This design was run with modified .lib files in place of the original ASAP7 PDK's. Gate delays, capacitances and power were changed (see the excerpt below), so these are not the results of the original ASAP7. The PDK's .lef, .gds and wire RC files are unchanged.

<file path="config.mk">
export PLATFORM = asap7
export DESIGN_NAME = fetch_controller
export DESIGN_NICKNAME = d
export VERILOG_FILES = /design/src/rtl/fetch_controller_pkg.sv /design/src/rtl/fetch_controller_skid_buffer.sv /design/src/rtl/fetch_controller.sv
export SDC_FILE = /design/constraint.sdc
export NUM_CORES = 1
export LEC_CHECK = 0
export BUFFER_PORTS_ARGS = -buffer_cell BUFx4_ASAP7_75t_R
export CORE_UTILIZATION = 58
export CORNER = WC
export DETAILED_ROUTE_END_ITERATION = 10
export PLACE_DENSITY = 0.86
export SKIP_LAST_GASP = 1
export SLEW_MARGIN = 20
export SYNTH_ARGS = -nofsm -noshare
export SYNTH_HDL_FRONTEND = slang
export SYNTH_HIERARCHICAL = 1
export SYNTH_MINIMUM_KEEP_SIZE = 0
export SYNTH_SLANG_ARGS = --single-unit
export WC_NLDM_LIB_FILES = /design/modified/asap7sc7p5t_AO_RVT_SS_nldm_211120.lib /design/modified/asap7sc7p5t_INVBUF_RVT_SS_nldm_220122.lib /design/modified/asap7sc7p5t_OA_RVT_SS_nldm_211120.lib /design/modified/asap7sc7p5t_SIMPLE_RVT_SS_nldm_211120.lib /design/modified/asap7sc7p5t_SEQ_RVT_SS_nldm_220123.lib
</file>
<file path="constraint.sdc">
# times in ps, capacitances in fF
create_clock -name i_clk -period 1255 [get_ports i_clk]
set_clock_uncertainty 15 [all_clocks]
set_input_delay 62.75 -clock i_clk [delete_from_list [all_inputs] [get_ports i_clk]]
set_output_delay 62.75 -clock i_clk [all_outputs]
set_load 0.5 [all_outputs]
</file>
<file path="src/rtl/fetch_controller_pkg.sv">
// fetch_controller_pkg: shared types and constants for the instruction fetch controller.
//   state_t          : fetch FSM state encoding
//   RESET_PC_DEFAULT : default first fetch address after reset
//   INSTR_W          : instruction and address width
//   NOP              : value of an empty instruction register
package fetch_controller_pkg;
   typedef enum logic [1:0] {ST_START, ST_FETCH, ST_DISCARD, ST_HOLD} state_t;
   localparam logic [31:0] RESET_PC_DEFAULT = 32'h0000_0000;
   localparam int INSTR_W = 32;
   localparam logic [INSTR_W-1:0] NOP = 32'h0000_0000;
endpackage

</file>
<file path="src/rtl/fetch_controller_skid_buffer.sv">
// fetch_skid_buffer: one-entry holding register for a fetched instruction and its PC.
//   i_clk/i_reset : clock, asynchronous active-high reset
//   i_load        : capture i_instr/i_pc and mark the entry valid
//   i_clear       : drop the entry (wins over i_load)
//   o_valid/o_instr/o_pc : stored entry
module fetch_skid_buffer
   import fetch_controller_pkg::*;
(
   input  logic               i_clk,
   input  logic               i_reset,
   input  logic               i_load,
   input  logic               i_clear,
   input  logic [INSTR_W-1:0] i_instr,
   input  logic [INSTR_W-1:0] i_pc,
   output logic               o_valid,
   output logic [INSTR_W-1:0] o_instr,
   output logic [INSTR_W-1:0] o_pc
);
   logic               r_valid;
   logic [INSTR_W-1:0] r_instr;
   logic [INSTR_W-1:0] r_pc;
   always_ff @(posedge i_clk or posedge i_reset) begin
      if (i_reset) begin
         r_valid <= 1'b0;
         r_instr <= NOP;
         r_pc    <= '0;
      end else if (i_clear) begin
         r_valid <= 1'b0;
      end else if (i_load) begin
         r_valid <= 1'b1;
         r_instr <= i_instr;
         r_pc    <= i_pc;
      end
   end
   assign o_valid = r_valid;
   assign o_instr = r_instr;
   assign o_pc    = r_pc;
endmodule

</file>
<file path="src/rtl/fetch_controller.sv">
// fetch_controller: single-outstanding instruction fetch unit with skid buffer and redirect handling.
//   i_clk/i_reset            : clock, asynchronous active-high reset
//   o_mem_req/o_mem_address  : fetch request and word-aligned address
//   i_mem_ready/i_mem_instruction : memory response strobe and data
//   i_stall                  : downstream cannot accept, output registers hold
//   i_redirect/i_redirect_pc : flush and refetch from the given target
//   o_if_valid/o_if_instruction/o_if_pc/o_if_pc_plus4 : fetched instruction outputs
module fetch_controller
   import fetch_controller_pkg::*;
#(
   parameter logic [31:0] RESET_PC = RESET_PC_DEFAULT
) (
   input  logic               i_clk,
   input  logic               i_reset,
   output logic               o_mem_req,
   output logic [31:0]        o_mem_address,
   input  logic               i_mem_ready,
   input  logic [INSTR_W-1:0] i_mem_instruction,
   input  logic               i_stall,
   input  logic               i_redirect,
   input  logic [31:0]        i_redirect_pc,
   output logic               o_if_valid,
   output logic [INSTR_W-1:0] o_if_instruction,
   output logic [31:0]        o_if_pc,
   output logic [31:0]        o_if_pc_plus4
);
   state_t             r_state;
   state_t             w_next_state;
   logic [31:0]        r_pc;
   logic [31:0]        r_discard_addr;
   logic               r_if_valid;
   logic [INSTR_W-1:0] r_if_instruction;
   logic [31:0]        r_if_pc;
   logic               w_redirect;
   logic               w_accept;
   logic               w_to_out;
   logic               w_to_skid;
   logic               w_unskid;
   logic               w_skid_valid;
   logic [INSTR_W-1:0] w_skid_instr;
   logic [31:0]        w_skid_pc;
   // Redirect is ignored during the single START cycle.
   assign w_redirect = i_redirect && (r_state != ST_START);
   assign w_accept   = (r_state == ST_FETCH) && i_mem_ready && !i_redirect;
   assign w_to_out   = w_accept && (!r_if_valid || !i_stall);
   assign w_to_skid  = w_accept && r_if_valid && i_stall;
   assign w_unskid   = (r_state == ST_HOLD) && !i_stall && !i_redirect;
   always_ff @(posedge i_clk or posedge i_reset) begin
      if (i_reset) r_state <= ST_START;
      else         r_state <= w_next_state;
   end
   always_comb begin
      w_next_state = r_state;
      case (r_state)
         ST_START:   w_next_state = ST_FETCH;
         ST_FETCH:   w_next_state = i_redirect ? (i_mem_ready ? ST_FETCH : ST_DISCARD)
                                   : w_to_skid ? ST_HOLD : ST_FETCH;
         ST_DISCARD: w_next_state = i_mem_ready ? ST_FETCH : ST_DISCARD;
         ST_HOLD:    w_next_state = (i_redirect || !i_stall) ? ST_FETCH : ST_HOLD;
         default:    w_next_state = ST_START;
      endcase
   end
   // While discarding, the abandoned request keeps its address even though the PC already moved.
   always_comb begin
      o_mem_req     = (r_state == ST_FETCH) || (r_state == ST_DISCARD);
      o_mem_address = (r_state == ST_DISCARD) ? r_discard_addr : r_pc;
   end
   always_ff @(posedge i_clk or posedge i_reset) begin
      if (i_reset) begin
         r_pc           <= RESET_PC;
         r_discard_addr <= '0;
      end else begin
         if (w_redirect)    r_pc <= i_redirect_pc & ~32'd3;
         else if (w_accept) r_pc <= r_pc + 32'd4;
         if ((r_state == ST_FETCH) && i_redirect && !i_mem_ready) r_discard_addr <= r_pc;
      end
   end
   always_ff @(posedge i_clk or posedge i_reset) begin
      if (i_reset) begin
         r_if_valid       <= 1'b0;
         r_if_instruction <= NOP;
         r_if_pc          <= '0;
      end else if (w_redirect) begin
         r_if_valid <= 1'b0;
      end else if (w_to_out) begin
         r_if_valid       <= 1'b1;
         r_if_instruction <= i_mem_instruction;
         r_if_pc          <= r_pc;
      end else if (w_unskid) begin
         r_if_valid       <= 1'b1;
         r_if_instruction <= w_skid_instr;
         r_if_pc          <= w_skid_pc;
      end else if (!i_stall) begin
         r_if_valid <= 1'b0;
      end
   end
   fetch_skid_buffer u_skid (
      .i_clk   (i_clk),
      .i_reset (i_reset),
      .i_load  (w_to_skid),
      .i_clear (w_redirect || w_unskid),
      .i_instr (i_mem_instruction),
      .i_pc    (r_pc),
      .o_valid (w_skid_valid),
      .o_instr (w_skid_instr),
      .o_pc    (w_skid_pc)
   );
   assign o_if_valid       = r_if_valid;
   assign o_if_instruction = r_if_instruction;
   assign o_if_pc          = r_if_pc;
   assign o_if_pc_plus4    = r_if_pc + 32'd4;
endmodule

</file>
<file path="asap7_excerpts/config.mk">
# Some lines of asap7/config.mk
# A value set with ?= is a default, which the design's own settings replace.
export DONT_USE_CELLS          = *x1p*_ASAP7* *xp*_ASAP7*
export DONT_USE_CELLS          += SDF* ICG*
export IO_PLACER_H             ?= M4
export IO_PLACER_V             ?= M5
export PLACE_DENSITY ?= 0.60
export MIN_ROUTING_LAYER       ?= M2
export MIN_CLK_ROUTING_LAYER   ?= M4
export MAX_ROUTING_LAYER       ?= M7
</file>
<file path="asap7_excerpts/tech.lef">
# Some lines of asap7/lef/asap7_tech_1x_201209.lef
LAYER M1
  TYPE ROUTING ;
  DIRECTION VERTICAL ;
  PITCH 0.036 ;
  WIDTH 0.018 ;
END M1
LAYER M2
  TYPE ROUTING ;
  DIRECTION HORIZONTAL ;
  WIDTH 0.018 ;
  PITCH 0.045 0.036 ;
END M2
LAYER M3
  TYPE ROUTING ;
  DIRECTION VERTICAL ;
  PITCH 0.036 ;
  WIDTH 0.018 ;
END M3
LAYER M4
  TYPE ROUTING ;
  DIRECTION HORIZONTAL ;
  PITCH 0.048 ;
  WIDTH 0.024 ;
END M4
LAYER M5
  TYPE ROUTING ;
  DIRECTION VERTICAL ;
  PITCH 0.048 ;
  WIDTH 0.024 ;
END M5
LAYER M6
  TYPE ROUTING ;
  DIRECTION HORIZONTAL ;
  PITCH 0.064 ;
  WIDTH 0.032 ;
END M6
LAYER M7
  TYPE ROUTING ;
  DIRECTION VERTICAL ;
  PITCH 0.064 ;
  WIDTH 0.032 ;
  TYPE ROUTING ;
  DIRECTION VERTICAL ;
END M7
# Some lines of asap7/lef/asap7sc7p5t_28_R_1x_220121a.lef
SITE asap7sc7p5t
  CLASS CORE ;
  SIZE 0.054 BY 0.270 ;
END asap7sc7p5t
</file>
<file path="asap7_excerpts/setRC.tcl">
# Some lines of asap7/setRC.tcl
# Resistance in kohm and capacitance in fF, per um of wire. Final timing uses extracted values instead.
set_layer_rc -layer M2 -resistance 4.62311E-02 -capacitance 1.84542E-01
set_layer_rc -layer M3 -resistance 3.63251E-02 -capacitance 1.53955E-01
set_layer_rc -layer M4 -resistance 2.03083E-02 -capacitance 1.89434E-01
set_layer_rc -layer M5 -resistance 1.93005E-02 -capacitance 1.71593E-01
set_layer_rc -layer M6 -resistance 1.18619E-02 -capacitance 1.76146E-01
set_layer_rc -layer M7 -resistance 1.25311E-02 -capacitance 1.47030E-01
set_wire_rc -signal -resistance 3.23151E-02 -capacitance 1.73323E-01
set_wire_rc -clock -resistance 5.13971E-02 -capacitance 1.44549E-01
</file>
<file path="asap7_excerpts/modified/cells.lib">
/* modified .lib: these are not the original PDK's values */
/* An excerpt, not the whole library; the values are the modified ones that the flow read. It holds,
   for a selection of cell families, the type with the most instances after synthesis (run 1). It
   also covers part of the worst setup path after layout (run 1). Delay tables are given for some
   arcs of that path, cut to the rows and columns near its slews and loads. Where several tables fit
   an arc's edges, the slowest sets its delay; tables that set no delay on this path are left out.
   Further tables are examples, with their first few index points only. Units and nominal
   conditions, the same in each file, are given once. Other cells, attributes and tables are
   omitted. */
/* /design/modified/asap7sc7p5t_AO_RVT_SS_nldm_211120.lib (modified) */
library (asap7sc7p5t_AO_RVT_SS_nldm_211120) {
  delay_model : table_lookup;
  capacitive_load_unit (1,ff);
  leakage_power_unit : "1pW";
  time_unit : "1ps";
  voltage_unit : "1V";
  nom_voltage : 0.63;
  lu_table_template (delay_template_7x7_x1) {
    variable_1 : input_net_transition;
    variable_2 : total_output_net_capacitance;
  }
  power_lut_template (power_template_7x7_x1) {
    variable_1 : input_transition_time;
    variable_2 : total_output_net_capacitance;
  }
  cell (AOI21x1_ASAP7_75t_R) {
    area : 0.11664;
    leakage_power () {
      value : 1085.26;
    }
    pin (Y) {
      direction : output;
      function : "(!A1 * !B) + (!A2 * !B)";
      timing () {
        related_pin : "A1";
        timing_sense : negative_unate;
        timing_type : combinational;
        cell_rise (delay_template_7x7_x1) {
          index_1 ("5, 10");
          index_2 ("0.36, 0.72, 1.44");
          values ( \
            "14.4534, 17.4032, 23.083", \
            "15.8801, 18.8514, 24.6133" \
          );
        }
      }
      internal_power () {
        related_pin : "B";
        when : "(!A1 * !A2)";
        rise_power (power_template_7x7_x1) {
          index_1 ("5, 10");
          index_2 ("0.36, 0.72");
          values ( \
            "0.333082, 0.337161", \
            "0.327342, 0.329505" \
          );
        }
      }
    }
    pin (A1) {
      direction : input;
      capacitance : 1.38976;
    }
    pin (A2) {
      direction : input;
      capacitance : 1.19523;
    }
    pin (B) {
      direction : input;
      capacitance : 1.43957;
    }
  }
}
/* /design/modified/asap7sc7p5t_INVBUF_RVT_SS_nldm_220122.lib (modified) */
library (asap7sc7p5t_INVBUF_RVT_SS_nldm_211120) {
  lu_table_template (delay_template_7x7_x1) {
    variable_1 : input_net_transition;
    variable_2 : total_output_net_capacitance;
  }
  cell (BUFx2_ASAP7_75t_R) {
    area : 0.0729;
    leakage_power () {
      value : 1188.12;
    }
    pin (Y) {
      direction : output;
      function : "A";
    }
    pin (A) {
      direction : input;
      capacitance : 0.481175;
    }
  }
  cell (BUFx6f_ASAP7_75t_R) {
    area : 0.1458;
    pin (Y) {
      direction : output;
      function : "A";
      timing () {
        related_pin : "A";
        timing_sense : positive_unate;
        timing_type : combinational;
        cell_fall (delay_template_7x7_x1) {
          index_1 ("40, 80");
          index_2 ("2.88, 5.76, 11.52");
          values ( \
            "67.4518, 73.8918, 84.5061", \
            "86.6011, 93.5253, 104.773" \
          );
        }
      }
    }
    pin (A) {
      direction : input;
      capacitance : 1.06328;
    }
  }
  cell (INVx1_ASAP7_75t_R) {
    area : 0.04374;
    leakage_power () {
      value : 275.792;
    }
    pin (Y) {
      direction : output;
      function : "!A";
      timing () {
        related_pin : "A";
        timing_sense : negative_unate;
        timing_type : combinational;
        cell_rise (delay_template_7x7_x1) {
          index_1 ("5, 10");
          index_2 ("0.72, 1.44, 2.88");
          values ( \
            "12.2213, 17.9867, 29.3708", \
            "14.3978, 20.2029, 31.6001" \
          );
        }
      }
    }
    pin (A) {
      direction : input;
      capacitance : 0.572978;
    }
  }
}
/* /design/modified/asap7sc7p5t_OA_RVT_SS_nldm_211120.lib (modified) */
library (asap7sc7p5t_OA_RVT_SS_nldm_211120) {
  lu_table_template (delay_template_7x7_x1) {
    variable_1 : input_net_transition;
    variable_2 : total_output_net_capacitance;
  }
  power_lut_template (power_template_7x7_x1) {
    variable_1 : input_transition_time;
    variable_2 : total_output_net_capacitance;
  }
  cell (OA21x2_ASAP7_75t_R) {
    area : 0.10206;
    leakage_power () {
      value : 1247.84;
    }
    pin (Y) {
      direction : output;
      function : "(A1 * B) + (A2 * B)";
      timing () {
        related_pin : "A1";
        timing_sense : positive_unate;
        timing_type : combinational;
        cell_rise (delay_template_7x7_x1) {
          index_1 ("5, 10");
          index_2 ("1.44, 2.88, 5.76");
          values ( \
            "32.0091, 38.1595, 48.8942", \
            "33.6321, 39.7909, 50.5291" \
          );
        }
      }
      internal_power () {
        related_pin : "B";
        when : "(!A1 * A2)";
        rise_power (power_template_7x7_x1) {
          index_1 ("5, 10");
          index_2 ("1.44, 2.88, 5.76");
          values ( \
            "0.154172, 0.160945, 0.167255", \
            "0.152015, 0.158549, 0.164968" \
          );
        }
      }
    }
    pin (A1) {
      direction : input;
      capacitance : 0.707947;
    }
    pin (A2) {
      direction : input;
      capacitance : 0.749235;
    }
    pin (B) {
      direction : input;
      capacitance : 0.733619;
    }
  }
}
/* /design/modified/asap7sc7p5t_SIMPLE_RVT_SS_nldm_211120.lib (modified) */
library (asap7sc7p5t_SIMPLE_RVT_SS_nldm_211120) {
  lu_table_template (delay_template_7x7_x1) {
    variable_1 : input_net_transition;
    variable_2 : total_output_net_capacitance;
  }
  cell (AND3x1_ASAP7_75t_R) {
    area : 0.08748;
    leakage_power () {
      value : 708.666;
    }
    pin (Y) {
      direction : output;
      function : "(A * B * C)";
      timing () {
        related_pin : "A";
        timing_sense : positive_unate;
        timing_type : combinational;
        cell_rise (delay_template_7x7_x1) {
          index_1 ("5, 10");
          index_2 ("0.72, 1.44");
          values ( \
            "42.7192, 50.4904", \
            "44.3317, 52.0571" \
          );
        }
      }
    }
    pin (A) {
      direction : input;
      capacitance : 0.647428;
    }
    pin (B) {
      direction : input;
      capacitance : 0.603137;
    }
    pin (C) {
      direction : input;
      capacitance : 0.602205;
    }
  }
  cell (NAND2x1_ASAP7_75t_R) {
    area : 0.08748;
    leakage_power () {
      value : 734.328;
    }
    pin (Y) {
      direction : output;
      function : "(!A) + (!B)";
      timing () {
        related_pin : "A";
        timing_sense : negative_unate;
        timing_type : combinational;
        cell_rise (delay_template_7x7_x1) {
          index_1 ("5, 10");
          index_2 ("0.72, 1.44, 2.88");
          values ( \
            "24.3049, 32.0116, 47.1004", \
            "26.9746, 34.7475, 49.8989" \
          );
        }
      }
    }
    pin (A) {
      direction : input;
      capacitance : 1.16537;
    }
    pin (B) {
      direction : input;
      capacitance : 1.1648;
    }
  }
  cell (NOR2x1_ASAP7_75t_R) {
    area : 0.08748;
    leakage_power () {
      value : 581.588;
    }
    pin (Y) {
      direction : output;
      function : "(!A * !B)";
      timing () {
        related_pin : "A";
        timing_sense : negative_unate;
        timing_type : combinational;
        cell_rise (delay_template_7x7_x1) {
          index_1 ("5, 10, 20");
          index_2 ("0.72, 1.44");
          values ( \
            "20.0804, 26.7765", \
            "22.4306, 29.1764", \
            "26.4992, 33.2954" \
          );
        }
      }
    }
    pin (A) {
      direction : input;
      capacitance : 0.911999;
    }
    pin (B) {
      direction : input;
      capacitance : 0.926984;
    }
  }
  cell (OR3x1_ASAP7_75t_R) {
    area : 0.08748;
    leakage_power () {
      value : 709.027;
    }
    pin (Y) {
      direction : output;
      function : "(A) + (B) + (C)";
    }
    pin (A) {
      direction : input;
      capacitance : 0.543687;
    }
    pin (B) {
      direction : input;
      capacitance : 0.505794;
    }
    pin (C) {
      direction : input;
      capacitance : 0.50631;
    }
  }
  cell (OR4x2_ASAP7_75t_R) {
    area : 0.11664;
    pin (Y) {
      direction : output;
      function : "(A) + (B) + (C) + (D)";
      timing () {
        related_pin : "C";
        timing_sense : positive_unate;
        timing_type : combinational;
        cell_fall (delay_template_7x7_x1) {
          index_1 ("80, 160");
          index_2 ("1.44, 2.88");
          values ( \
            "165.442, 180.085", \
            "186.649, 201.964" \
          );
        }
      }
    }
    pin (A) {
      direction : input;
      capacitance : 0.546881;
    }
    pin (B) {
      direction : input;
      capacitance : 0.50269;
    }
    pin (C) {
      direction : input;
      capacitance : 0.500342;
    }
    pin (D) {
      direction : input;
      capacitance : 0.518052;
    }
  }
  cell (OR5x2_ASAP7_75t_R) {
    area : 0.13122;
    pin (Y) {
      direction : output;
      function : "(A) + (B) + (C) + (D) + (E)";
      timing () {
        related_pin : "D";
        timing_sense : positive_unate;
        timing_type : combinational;
        cell_fall (delay_template_7x7_x1) {
          index_1 ("40, 80");
          index_2 ("1.44, 2.88");
          values ( \
            "183.94, 200.234", \
            "195.505, 211.748" \
          );
        }
      }
    }
    pin (A) {
      direction : input;
      capacitance : 0.477554;
    }
    pin (B) {
      direction : input;
      capacitance : 0.427752;
    }
    pin (C) {
      direction : input;
      capacitance : 0.426117;
    }
    pin (D) {
      direction : input;
      capacitance : 0.428437;
    }
    pin (E) {
      direction : input;
      capacitance : 0.465816;
    }
  }
  cell (TIEHIx1_ASAP7_75t_R) {
    area : 0.04374;
    leakage_power () {
      value : 0.530404;
    }
    pin (H) {
      direction : output;
      function : "1";
    }
  }
  cell (XNOR2x1_ASAP7_75t_R) {
    area : 0.17496;
    pin (Y) {
      direction : output;
      function : "(A * B) + (!A * !B)";
      timing () {
        related_pin : "B";
        timing_sense : positive_unate;
        timing_type : combinational;
        when : "A";
        cell_fall (delay_template_7x7_x1) {
          index_1 ("20, 40, 80");
          index_2 ("0.72, 1.44");
          values ( \
            "48.3739, 54.2401", \
            "58.7742, 64.5859", \
            "73.568, 79.5268" \
          );
        }
      }
    }
    pin (A) {
      direction : input;
      capacitance : 1.81103;
    }
    pin (B) {
      direction : input;
      capacitance : 1.8225;
    }
  }
  cell (XNOR2x2_ASAP7_75t_R) {
    area : 0.16038;
    leakage_power () {
      value : 1803.98;
    }
    pin (Y) {
      direction : output;
      function : "(A * B) + (!A * !B)";
    }
    pin (A) {
      direction : input;
      capacitance : 1.17285;
    }
    pin (B) {
      direction : input;
      capacitance : 1.11643;
    }
  }
}
/* /design/modified/asap7sc7p5t_SEQ_RVT_SS_nldm_220123.lib (modified) */
library (asap7sc7p5t_SEQ_RVT_SS_nldm_220123) {
  lu_table_template (delay_template_7x7) {
    variable_1 : input_net_transition;
    variable_2 : total_output_net_capacitance;
  }
  power_lut_template (passive_power_template_7x1) {
    variable_1 : input_transition_time;
  }
  cell (DFFASRHQNx1_ASAP7_75t_R) {
    area : 0.37908;
    leakage_power () {
      value : 2843.12;
    }
    pin (QN) {
      direction : output;
      function : "IQN";
      timing () {
        related_pin : "CLK";
        timing_sense : non_unate;
        timing_type : rising_edge;
        cell_fall (delay_template_7x7) {
          index_1 ("20, 40, 80, 160");
          index_2 ("0.72, 1.44");
          values ( \
            "135.689, 150.463", \
            "146.599, 161.372", \
            "164.004, 178.834", \
            "188.778, 203.585" \
          );
        }
      }
    }
    pin (CLK) {
      direction : input;
      capacitance : 0.412283;
      internal_power () {
        when : "(!D * !RESETN * !SETN * !QN)";
        rise_power (passive_power_template_7x1) {
          index_1 ("5, 10");
          values ( \
            "0.394818, 0.391895" \
          );
        }
      }
    }
    pin (D) {
      direction : input;
      capacitance : 0.50142;
    }
    pin (RESETN) {
      direction : input;
      capacitance : 0.668824;
    }
    pin (SETN) {
      direction : input;
      capacitance : 0.975089;
    }
    ff (IQN,IQNN) {
      clear : "!SETN";
      clocked_on : "CLK";
      next_state : "!D";
      preset : "!RESETN";
    }
  }
}
</file>
(results with the modified .lib)
Cells and area after synthesis (run 1), for the excerpt's cell types
{ "synth_cells_by_type": {"columns": ["cell_type", "n", "total_area_um2"], "rows": [
  ["INVx1", 207, 9.054],
  ["DFFASRHQNx1", 192, 72.783],
  ["OA21x2", 102, 10.410],
  ["NAND2x1", 99, 8.661],
  ["AOI21x1", 94, 10.964],
  ["OR3x1", 93, 8.136],
  ["BUFx2", 92, 6.707],
  ["AND3x1", 33, 2.887],
  ["XNOR2x2", 19, 3.047],
  ["NOR2x1", 16, 1.400],
  ["OR4x2", 3, 0.350],
  ["TIEHIx1", 2, 0.087],
  ["XNOR2x1", 1, 0.175],
  ["BUFx6f", 1, 0.146],
  ["OR5x2", 1, 0.131],
  ["other types (24)", 223, 25.428],
  ["all cells", 1178, 160.365]
]} }

Cell delays on the worst setup path of the routed design (run 1)
With extracted wires. A load is pins plus wire; the timer also models wire resistance, so a delay can differ from the table's value at that load.
{ "layout_path_start": {"kind": "register -> output", "launch_clock_arrival_ps": 265.3} }
{ "layout_arcs": {"columns": ["cell_type", "pins", "edges", "input_wire_delay_ps", "input_transition_ps", "load_fF", "cell_delay_ps", "t_out_ps"], "rows": [
  ["DFFASRHQNx1", "CLK->QN", "rise->fall", 0.0, 55.9, 1.26, 164.6, 429.9],
  ["OR5x2", "D->Y", "fall->fall", 0.1, 66.3, 1.74, 194.8, 624.8],
  ["OR4x2", "D->Y", "fall->fall", 0.3, 67.8, 3.63, 181.4, 806.5],
  ["OR4x2", "A->Y", "fall->fall", 1.4, 85.8, 3.41, 184.5, 992.4],
  ["OR4x2", "C->Y", "fall->fall", 0.8, 81.1, 1.88, 170.1, 1163.3],
  ["XNOR2x1", "B->Y", "fall->fall", 0.1, 64.6, 1.12, 71.1, 1234.5],
  ["BUFx6f", "A->Y", "fall->fall", 0.0, 40.6, 0.67, 62.8, 1297.3]
]} }
{ "layout_capture": {"arrival_time_ps": 1297.4, "required_ps": 1177.2, "setup_slack_ps": -120.1} }

(results with the modified .lib)
==> out/results.ini, run 1 <==
[run_status]
status = complete, but fails checks
failing_checks = negative setup slack

[floorplanning]
floorplan.rows = 61
starting_density_of_the_core = 0.587
die_area_um2 = 346
die_h_um = 18.6
die_w_um = 18.6
core_area_um2 = 272
boundaryPins = 199

[timing]
worst-slew-pin-transition_ps = 256
post-route-min-period_ps = 1375
rsz0062_at_grt = yes
clock.fmax_mhz = 727
timing.final.setup_violations = 19
finalWorstSetupSlack_ps = -120
worst_slew_margin_rel = 0.201
final_hold_viol_count = 0
hold-worst-slack_ps = 7.03
fin_crit_sh = 1.10
maxSlewViolCount = 0

[power]
p_leak_uw = 1.26
power.sequential.fraction = 0.471
power_frac_comb = 0.373
switching_share = 0.232
max-vdd-ir-drop_v = 0.00278
power.net_switching_uw = 214
cellInternalPower_uw = 710
power-per-cell-area_mw_per_mm2 = 4430
clock_power_share = 0.156

[cells_and_area]
area.growth.synth_to_final_pct = 30.7
post_route_cells_drive_above_1_share = 0.414
antenna-diode-count = 0
finalNetCount = 1790

[routing]
drt-vias-per-instance = 7.20
route.antenna.remaining_nets = 0
dr_total_vias = 13362
post_drt_wl_per_cell_um = 2.16
first_pass_iters = 4
drt_iter0_drc = 359
detail_route.drc_violations = 0
m4RoutedLength_um = 589
routedLengthm2_um = 1230
total_routed_wirelength_um = 4000
m3RoutedLength_um = 2050

[global_route]
via_count_of_the_first_global_routing_pass = 12305
global_route.usage.total = 0.137
grt_remaining_overflow = 0
grt_max_degree = 65
grt_pass1_wl_um = 6190

[clocking]
tritoncts.num_buffers = 17
cts_max_level = 4
cts_tree = done
tritoncts_num_sinks = 191
clk_path_buf_depth = 2
clock_tree.root_cell = BUFx4_ASAP7_75t_R
insertion_delay_ps = 265
clkTransAtPathRegs_ps = 59

[place]
place_congestion = 0.565
dpl.hpwl_um = 2520
dp_worst_setup_slack_ps = 92.1
io_buffer_count = 194

[job]
max_capacitance_violation_count = 0

[critical_path]
worst-setup-path-type = flip-flop to output pin
critical_path_required_ps = 1177
cp-start-kind = flip-flop
critical_path_peak_fanout = 5
cp-end-kind = output pin
timing.critical_path.arrival_ps = 1297

[worst_hold_path]
worstHoldPathType = primary input to flip-flop

[synth]
post_synth.cell_area_avg_um2 = 0.136
syn_inst = 1175
mapped_cell_area_um2 = 160
synthesis.yosys.warnings = 33

[through the flow]
step           area, um2  std cells  setup TNS (ps)  power (uW)   util
2_1_floorplan        168       1367               0         650      -
3_3_place_gp         185       1601               0         755  0.680
3_5_place_dp         186       1605               0         760  0.682
4_1_cts              207       1840           -1095         918  0.760
5_1_grt              209       1855           -1873         945  0.767
6_report             209       1855           -1238         926  0.767
[per-layer routing]
metal,GRT usage,vias up,part of all wire
M7,0,-,0
M6,0,0,0
M5,0.0295,0,0.032
M4,0.0364,152,0.15
M3,0.294,1269,0.51
M2,0.311,7184,0.31
M1,-,4757,-
[registers in the layout (all words and copies together) (netlist names)]
name and cells:
u_skid/o_pc 32, r_discard_addr 30, o_if_pc 32, u_skid/o_instr 32
o_if_valid 1, o_if_instruction 32, r_state 2, r_pc 30
[critical path, cell delays in order, from the launching register on]
cell and delay [ps]:
DFFASRHQNx1_ASAP7_75t_R 165, OR5x2_ASAP7_75t_R 195, OR4x2_ASAP7_75t_R 181, OR4x2_ASAP7_75t_R 184, OR4x2_ASAP7_75t_R 170, XNOR2x1_ASAP7_75t_R 71, BUFx6f_ASAP7_75t_R 63
[area by class of cell]
type	instances	area, um2
tie cells	195	8.53
well taps	122	3.56
clock buffers	21	4.23
inverters	207	9.17
flip-flops and latches	191	72.4
clock inverters	10	1.40
fillers	1219	63.3
repair buffers	448	41.3
multi-input cells	661	68.3
[worst paths after layout]
path                                            start                               to  slack (ps)  cells after the start
max reg2reg                       r_pc[4]$_DFFE_PP0P_             r_pc[17]$_DFFE_PP0P_         118                      6
min                              i_mem_instruction[7]  o_if_instruction[7]$_DFFE_PP0P_           7                      6
min in group asynchronous                     i_reset   u_skid/o_instr[16]$_DFFE_PP0P_          33                      5
max                            o_if_pc[5]$_DFFE_PP0P_                o_if_pc_plus4[31]        -120                      6
max in group asynchronous                     i_reset      u_skid/o_pc[23]$_DFFE_PP0P_         868                      6
min reg2reg                u_skid/o_pc[1]$_DFFE_PP0P_       u_skid/o_pc[1]$_DFFE_PP0P_         139                      2
[power by group through the flow]
stage | clock [uW] | combinational, uW | sequential, uW
global placement | 0 | 313 | 442
global route | 149 | 358 | 438
CTS | 144 | 340 | 435
finish | 144 | 345 | 436
detailed placement | 0 | 316 | 443
floorplan | 0 | 217 | 433
[repair_timing]
item,4_1_cts,5_1_grt
hold endpoints to repair,179,10
setup endpoints to repair,19,21
setup buffers,10,3
cloned,0,0
hold buffers,194,10
pin swaps,18,19
[cells in the final DEF, fill, tap and decap left out, types with 6 or more instances in the layout]
cell / instances
INVx1_ASAP7_75t_R: 203
BUFx10_ASAP7_75t_R: 16
OA21x2_ASAP7_75t_R: 101
AO22x1_ASAP7_75t_R: 6
AND3x1_ASAP7_75t_R: 33
OR2x2_ASAP7_75t_R: 11
OA211x2_ASAP7_75t_R: 73
BUFx4_ASAP7_75t_R: 179
NOR2x1_ASAP7_75t_R: 16
DFFASRHQNx1_ASAP7_75t_R: 191
OR3x1_ASAP7_75t_R: 93
AO32x1_ASAP7_75t_R: 6
BUFx2_ASAP7_75t_R: 204
TIEHIx1_ASAP7_75t_R: 191
OR5x1_ASAP7_75t_R: 6
AO221x1_ASAP7_75t_R: 10
BUFx3_ASAP7_75t_R: 30
BUFx6f_ASAP7_75t_R: 34
OR4x1_ASAP7_75t_R: 18
AO21x1_ASAP7_75t_R: 24
NAND2x1_ASAP7_75t_R: 99
AND2x2_ASAP7_75t_R: 20
INVx5_ASAP7_75t_R: 6
XNOR2x2_ASAP7_75t_R: 19
AOI21x1_ASAP7_75t_R: 94
OAI21x1_ASAP7_75t_R: 8
Power figures use the tool's default switching activity.
==> run 2: changes to the inputs <==
--- a/config.mk
+++ b/config.mk
@@ -9,7 +9,7 @@
 export CORE_UTILIZATION = 58
 export CORNER = WC
 export DETAILED_ROUTE_END_ITERATION = 10
-export PLACE_DENSITY = 0.86
+export PLACE_DENSITY = 0.84
 export SKIP_LAST_GASP = 1
 export SLEW_MARGIN = 20
 export SYNTH_ARGS = -nofsm -noshare
(results with the modified .lib)
==> out/results.ini, run 2 (synthesized netlist as in run 1, its figures left out) <==
[run_status]
status = complete, but fails checks
failing_checks = negative setup slack

[timing]
final_hold_viol_count = 0  ; unchanged
rsz0062_at_grt = yes
hold-worst-slack_ps = 6.59  ; -0.439 ps
finalWorstSetupSlack_ps = -131  ; -10.8 ps
clock.fmax_mhz = 722  ; -0.78%
worst_slew_margin_rel = 0.246  ; +0.0449
post-route-min-period_ps = 1386  ; +10.8 ps
timing.final.setup_violations = 18  ; -1
worst-slew-pin-transition_ps = 241  ; -14.4 ps
fin_crit_sh = 1.10  ; +0.00860
setup_total_negative_slack_ps = -1350  ; -112 ps
maxSlewViolCount = 0  ; unchanged

[global_route]
via_count_of_the_first_global_routing_pass = 12136  ; -1.4%
grt_max_degree = 65  ; unchanged
grt_pass1_wl_um = 6180  ; about the same
grt_remaining_overflow = 0  ; unchanged
global_route.usage.total = 0.138  ; +0.000976

[clocking]
cts_max_level = 4  ; unchanged
insertion_delay_ps = 266  ; about the same
clkTransAtPathRegs_ps = 58  ; about the same
tritoncts_num_sinks = 191  ; unchanged
cts_tree = done
tritoncts.num_buffers = 17  ; unchanged
clock_tree.root_cell = BUFx4_ASAP7_75t_R
clk_path_buf_depth = 2  ; unchanged

[cells_and_area]
antenna-diode-count = 0  ; unchanged
layout.cells.non_filler = 1854  ; -0.054%
post_route_cells_drive_above_1_share = 0.415  ; +0.000817
layout.cells.most_common_list = 202 x INVx1_ASAP7_75t_R, 199 x BUFx2_ASAP7_75t_R, 191 x DFFASRHQNx1_ASAP7_75t_R, 191 x TIEHIx1_ASAP7_75t_R, 175 x BUFx4_ASAP7_75t_R
area.growth.synth_to_final_pct = 31.0
layout_commonest_cell = INVx1_ASAP7_75t_R
finish.instance_area_um2 = 209  ; +0.26%
finalNetCount = 1788  ; -0.11%

[place]
dpl.hpwl_um = 2530  ; +0.25%
place_congestion = 0.559  ; -1.2%
dp_worst_setup_slack_ps = 85.7  ; -6.40 ps
dp.cells = 1602  ; -0.19%
io_buffer_count = 194  ; unchanged
dpl_cell_area_um2 = 185  ; -0.16%

[worst_hold_path]
worstHoldPathType = primary input to flip-flop
hold_path.startpoint = i_mem_instruction[3]
min_delay_worst_endpoint = o_if_instruction[3]$_DFFE_PP0P_
holdPathStages = 6  ; unchanged

[critical_path]
cp-end-kind = output pin
timing.critical_path.arrival_ps = 1308  ; +11 ps
worstRegToRegCells = 6  ; unchanged
critical_path_peak_fanout = 5  ; unchanged
worst-setup-path-type = flip-flop to output pin
cp-start-kind = flip-flop
timing.reg2reg.setup_slack_ps = 123  ; +4 ps
r2r-end = r_pc[18]$_DFFE_PP0P_
timing.rr.start = r_pc[3]$_DFFE_PP0P_
critical_path_required_ps = 1177  ; about the same

[floorplanning]
boundaryPins = 199  ; unchanged
die_area_um2 = 346  ; unchanged
floorplan.rows = 61  ; unchanged
core_area_um2 = 272  ; unchanged
die_h_um = 18.6  ; unchanged
starting_density_of_the_core = 0.587  ; unchanged
die_w_um = 18.6  ; unchanged

[routing]
first_pass_iters = 4  ; unchanged
detail_route.drc_violations = 0  ; unchanged
post_drt_wl_per_cell_um = 2.15  ; -0.35%
total_routed_wirelength_um = 3980  ; -0.40%
drt_iter0_drc = 394  ; +9.7%
dr_total_vias = 13246  ; -0.87%
drt-vias-per-instance = 7.14  ; -0.81%
route.antenna.remaining_nets = 0  ; unchanged

[power]
p_leak_uw = 1.29  ; +1.8%
power-per-cell-area_mw_per_mm2 = 4460  ; +0.70%
max-vdd-ir-drop_v = 0.00296  ; +6.6%

[job]
max_capacitance_violation_count = 0  ; unchanged

-- run 2: cell types whose count changed in the layout (fill, tap and decap cells not counted), moves of 2 or more --
cell and change:
INVx2_ASAP7_75t_R +3, INVx5_ASAP7_75t_R -2, INVx3_ASAP7_75t_R -3, BUFx4_ASAP7_75t_R -4, CKINVDCx5p33_ASAP7_75t_R -2, BUFx6f_ASAP7_75t_R +6, BUFx12f_ASAP7_75t_R +4, BUFx2_ASAP7_75t_R -5
-- run 2: final cells by class --
class | count | area (um2)
sequential | 191 | 72.4
multi-input combinational | 661 | 68.3
fill | 1209 | 62.7
timing repair buffer | 446 | 41.9
inverter | 207 | 9.20
tie | 195 | 8.53
clock buffer | 25 | 4.81
tap | 122 | 3.56
clock inverter | 7 | 0.642
-- run 2: critical path, cell delays in order (launching register included) --
cell and delay [ps]:
DFFASRHQNx1_ASAP7_75t_R 164, OR5x2_ASAP7_75t_R 197, OR4x2_ASAP7_75t_R 185, OR4x2_ASAP7_75t_R 189, OR4x2_ASAP7_75t_R 171, XNOR2x1_ASAP7_75t_R 71, BUFx6f_ASAP7_75t_R 63
-- run 2: worst max path at each step --
stage / start / endpoint / slack (ps) / cells past startpoint
after floorplan: o_if_pc[2]$_DFFE_PP0P_ / o_if_pc_plus4[31] / 150 / 6
after global placement: o_if_pc[5]$_DFFE_PP0P_ / o_if_pc_plus4[25] / 100 / 7
after detailed placement: o_if_pc[5]$_DFFE_PP0P_ / o_if_pc_plus4[25] / 86 / 7
after CTS: o_if_pc[2]$_DFFE_PP0P_ / o_if_pc_plus4[31] / -127 / 6
after global routing: o_if_pc[6]$_DFFE_PP0P_ / o_if_pc_plus4[31] / -161 / 6
final: o_if_pc[6]$_DFFE_PP0P_ / o_if_pc_plus4[31] / -131 / 6
-- run 2: stage by stage --
stage	utilization	total power [uW]
2_1_floorplan	-	650
3_3_place_gp	0.681	754
3_5_place_dp	0.681	759
4_1_cts	0.762	925
5_1_grt	0.769	954
6_report	0.769	934
-- run 2: where the power goes --
group          switching, uW  total, uW  internal (uW)
registers               41.4        435            394
logic                    119        349            228
clock network           51.2        150           98.9
-- run 2: per-layer routing --
layer	up-vias	routed length, um	share of wire	global-route usage
M1	4755	-	-	-
M2	7091	1210	0.30	0.319
M3	1244	2060	0.52	0.293
M4	156	582	0.15	0.0342
M5	0	130	0.033	0.0303
M6	0	0	0	0
M7	-	0	0	0
-- run 2: repair_timing --
| action | in CTS | in global routing |
|---|---|---|
| pin swaps | 26 | 20 |
| endpoints found under the hold margin | 206 | 3 |
| setup endpoints to repair | 20 | 22 |
| setup buffers | 13 | 5 |
| hold buffers | 194 | 3 |
==> run 3: changes to the inputs <==
--- a/config.mk
+++ b/config.mk
@@ -10,7 +10,6 @@
 export CORNER = WC
 export DETAILED_ROUTE_END_ITERATION = 10
 export PLACE_DENSITY = 0.84
-export SKIP_LAST_GASP = 1
 export SLEW_MARGIN = 20
 export SYNTH_ARGS = -nofsm -noshare
 export SYNTH_HDL_FRONTEND = slang
(results with the modified .lib)
==> out/results.ini, run 3 (synthesized netlist as in run 1, its figures left out) <==
[floorplanning]
core_area_um2 = 272  ; unchanged
boundaryPins = 199  ; unchanged
starting_density_of_the_core = 0.587  ; unchanged
die_w_um = 18.6  ; unchanged
die_area_um2 = 346  ; unchanged
floorplan.rows = 61  ; unchanged
die_h_um = 18.6  ; unchanged

[timing]
maxSlewViolCount = 0  ; unchanged
rsz0062_at_grt = yes
worst_slew_margin_rel = 0.246  ; +0.000372
worst-slew-pin-transition_ps = 241  ; -0.119 ps
timing.final.setup_violations = 18  ; unchanged
setup_total_negative_slack_ps = -1353  ; -3.31 ps
clock.fmax_mhz = 721  ; about the same
post-route-min-period_ps = 1386  ; +0.177 ps
finalWorstSetupSlack_ps = -131  ; -0.177 ps
final_hold_viol_count = 0  ; unchanged
fin_crit_sh = 1.10  ; about the same

[global_route]
grt_pass1_wl_um = 6180  ; unchanged
global_route.usage.total = 0.138  ; unchanged
grt_max_degree = 65  ; unchanged
grt_remaining_overflow = 0  ; unchanged
via_count_of_the_first_global_routing_pass = 12136  ; unchanged

[clocking]
tritoncts.num_buffers = 17  ; unchanged
clk_path_buf_depth = 2  ; unchanged
clock_tree.root_cell = BUFx4_ASAP7_75t_R
cts_max_level = 4  ; unchanged
cts_tree = done
tritoncts_num_sinks = 191  ; unchanged
insertion_delay_ps = 266  ; about the same
clkTransAtPathRegs_ps = 58  ; about the same

[place]
io_buffer_count = 194  ; unchanged
place_congestion = 0.559  ; unchanged
dpl.hpwl_um = 2530  ; unchanged
dp.cells = 1602  ; unchanged

[routing]
route.antenna.remaining_nets = 0  ; unchanged
detail_route.drc_violations = 0  ; unchanged
drt_iter0_drc = 396  ; +0.51%
drt-vias-per-instance = 7.16  ; +0.19%
dr_total_vias = 13271  ; +0.19%
post_drt_wl_per_cell_um = 2.15  ; +0.10%
first_pass_iters = 4  ; unchanged
total_routed_wirelength_um = 3990  ; +0.10%

[critical_path]
worstRegToRegCells = 6  ; unchanged
timing.critical_path.arrival_ps = 1308  ; about the same
r2r-end = r_pc[18]$_DFFE_PP0P_
timing.reg2reg.setup_slack_ps = 123  ; about the same
cp_cell_sequence = OR5x2 > OR4x2 > OR4x2 > OR4x2 > XNOR2x1 > BUFx6f
critical_path.top_delay_family = simple AND/OR/NAND/NOR gates
timing.critical_path.buf_inv = 1  ; unchanged
critical_path_required_ps = 1177  ; about the same
cp-end-kind = output pin
critPathMaxStageDelay_ps = 197  ; about the same
critical_path.slowest_cell = OR5x2_ASAP7_75t_R
cp-start-kind = flip-flop
cp.depth = 6  ; unchanged
critical_path_peak_fanout = 5  ; unchanged
timing.rr.start = r_pc[3]$_DFFE_PP0P_
worst-setup-path-type = flip-flop to output pin
critical_path.most_common_cell = OR4x2_ASAP7_75t_R

[worst_hold_path]
min_delay_worst_endpoint = o_if_instruction[3]$_DFFE_PP0P_
worstHoldPathType = primary input to flip-flop
holdPathStages = 6  ; unchanged
hold_path.startpoint = i_mem_instruction[3]

[cells_and_area]
layout.cells.non_filler = 1854  ; unchanged
filler_cell_count = 1209  ; unchanged
antenna-diode-count = 0  ; unchanged
post_route_cells_drive_above_1_share = 0.415  ; unchanged
layout_commonest_cell = INVx1_ASAP7_75t_R
final_core_utilization = 0.769  ; unchanged
area.growth.synth_to_final_pct = 31.0  ; unchanged
layout.cells.most_common_list = 202 x INVx1_ASAP7_75t_R, 199 x BUFx2_ASAP7_75t_R, 191 x DFFASRHQNx1_ASAP7_75t_R, 191 x TIEHIx1_ASAP7_75t_R, 175 x BUFx4_ASAP7_75t_R
finalNetCount = 1788  ; unchanged

[power]
p_leak_uw = 1.29  ; about the same
overall_power_uw = 934  ; about the same
power-per-cell-area_mw_per_mm2 = 4460  ; about the same
max-vdd-ir-drop_v = 0.00296  ; about the same

[run_status]
status = complete, but fails checks
failing_checks = negative setup slack

[job]
max_capacitance_violation_count = 0  ; unchanged

==> run 3: cell counts in the layout (fill, tap and decap cells not counted) <==
No cell type changed its count.
==> run 3: how the worst max path moves through the flow <==
stage	from	to	slack, ps
floorplan	o_if_pc[2]$_DFFE_PP0P_	o_if_pc_plus4[31]	150
global placement	o_if_pc[5]$_DFFE_PP0P_	o_if_pc_plus4[25]	100
detailed placement	o_if_pc[5]$_DFFE_PP0P_	o_if_pc_plus4[25]	86
CTS	o_if_pc[2]$_DFFE_PP0P_	o_if_pc_plus4[31]	-127
global route	o_if_pc[6]$_DFFE_PP0P_	o_if_pc_plus4[31]	-161
finish	o_if_pc[6]$_DFFE_PP0P_	o_if_pc_plus4[31]	-131
==> run 3: where the power goes <==
part           internal (uW)  total, uW  switching [uW]
combinational            228        349             120
clock                   98.9        150            51.2
sequential               394        435            41.4
==> run 3: routing by layer <==
layer / wire length, um / part of all wire / track usage
M6: 0 / 0 / 0
M4: 581 / 0.15 / 0.0342
M2: 1210 / 0.30 / 0.319
M3: 2070 / 0.52 / 0.293
M5: 130 / 0.033 / 0.0303
M7: 0 / 0 / 0
==> run 3: cell type report <==
class / count / area (um2) / area share
clock buffers: 25 / 4.81 / 0.0230
tie cells: 195 / 8.53 / 0.0407
inverters: 207 / 9.20 / 0.0439
clock inverters: 7 / 0.642 / 0.00306
repair buffers: 446 / 41.9 / 0.200
multi-input cells: 661 / 68.3 / 0.326
well taps: 122 / 3.56 / 0.0170
flip-flops and latches: 191 / 72.4 / 0.346
==> run 3: through the flow <==
stage / instance area [um2] / hold WS, ps / setup WS, ps
after floorplan: 168 / 53.1 / 150
after global placement: 185 / 127 / 100
after detailed placement: 185 / 128 / 85.7
after CTS: 207 / 0.881 / -127
after global routing: 209 / 0.423 / -161
final: 209 / 6.87 / -131
==> run 3: timing repair <==
| item | 4_1_cts | 5_1_grt |
|---|---|---|
| pin swaps | 27 | 19 |
| gates cloned | 0 | 0 |
| setup buffers | 13 | 5 |
| endpoints found under the setup margin | 20 | 22 |
| hold buffers | 194 | 3 |
| endpoints found under the hold margin | 206 | 3 |
==> run 3: worst reg2reg max path, stage by stage (launching register included) <==
cell and delay, ps:
DFFASRHQNx1_ASAP7_75t_R 238, OR5x1_ASAP7_75t_R 248, OR3x1_ASAP7_75t_R 199, OR4x1_ASAP7_75t_R 209
INVx1_ASAP7_75t_R 57, AO221x1_ASAP7_75t_R 62, BUFx2_ASAP7_75t_R 56
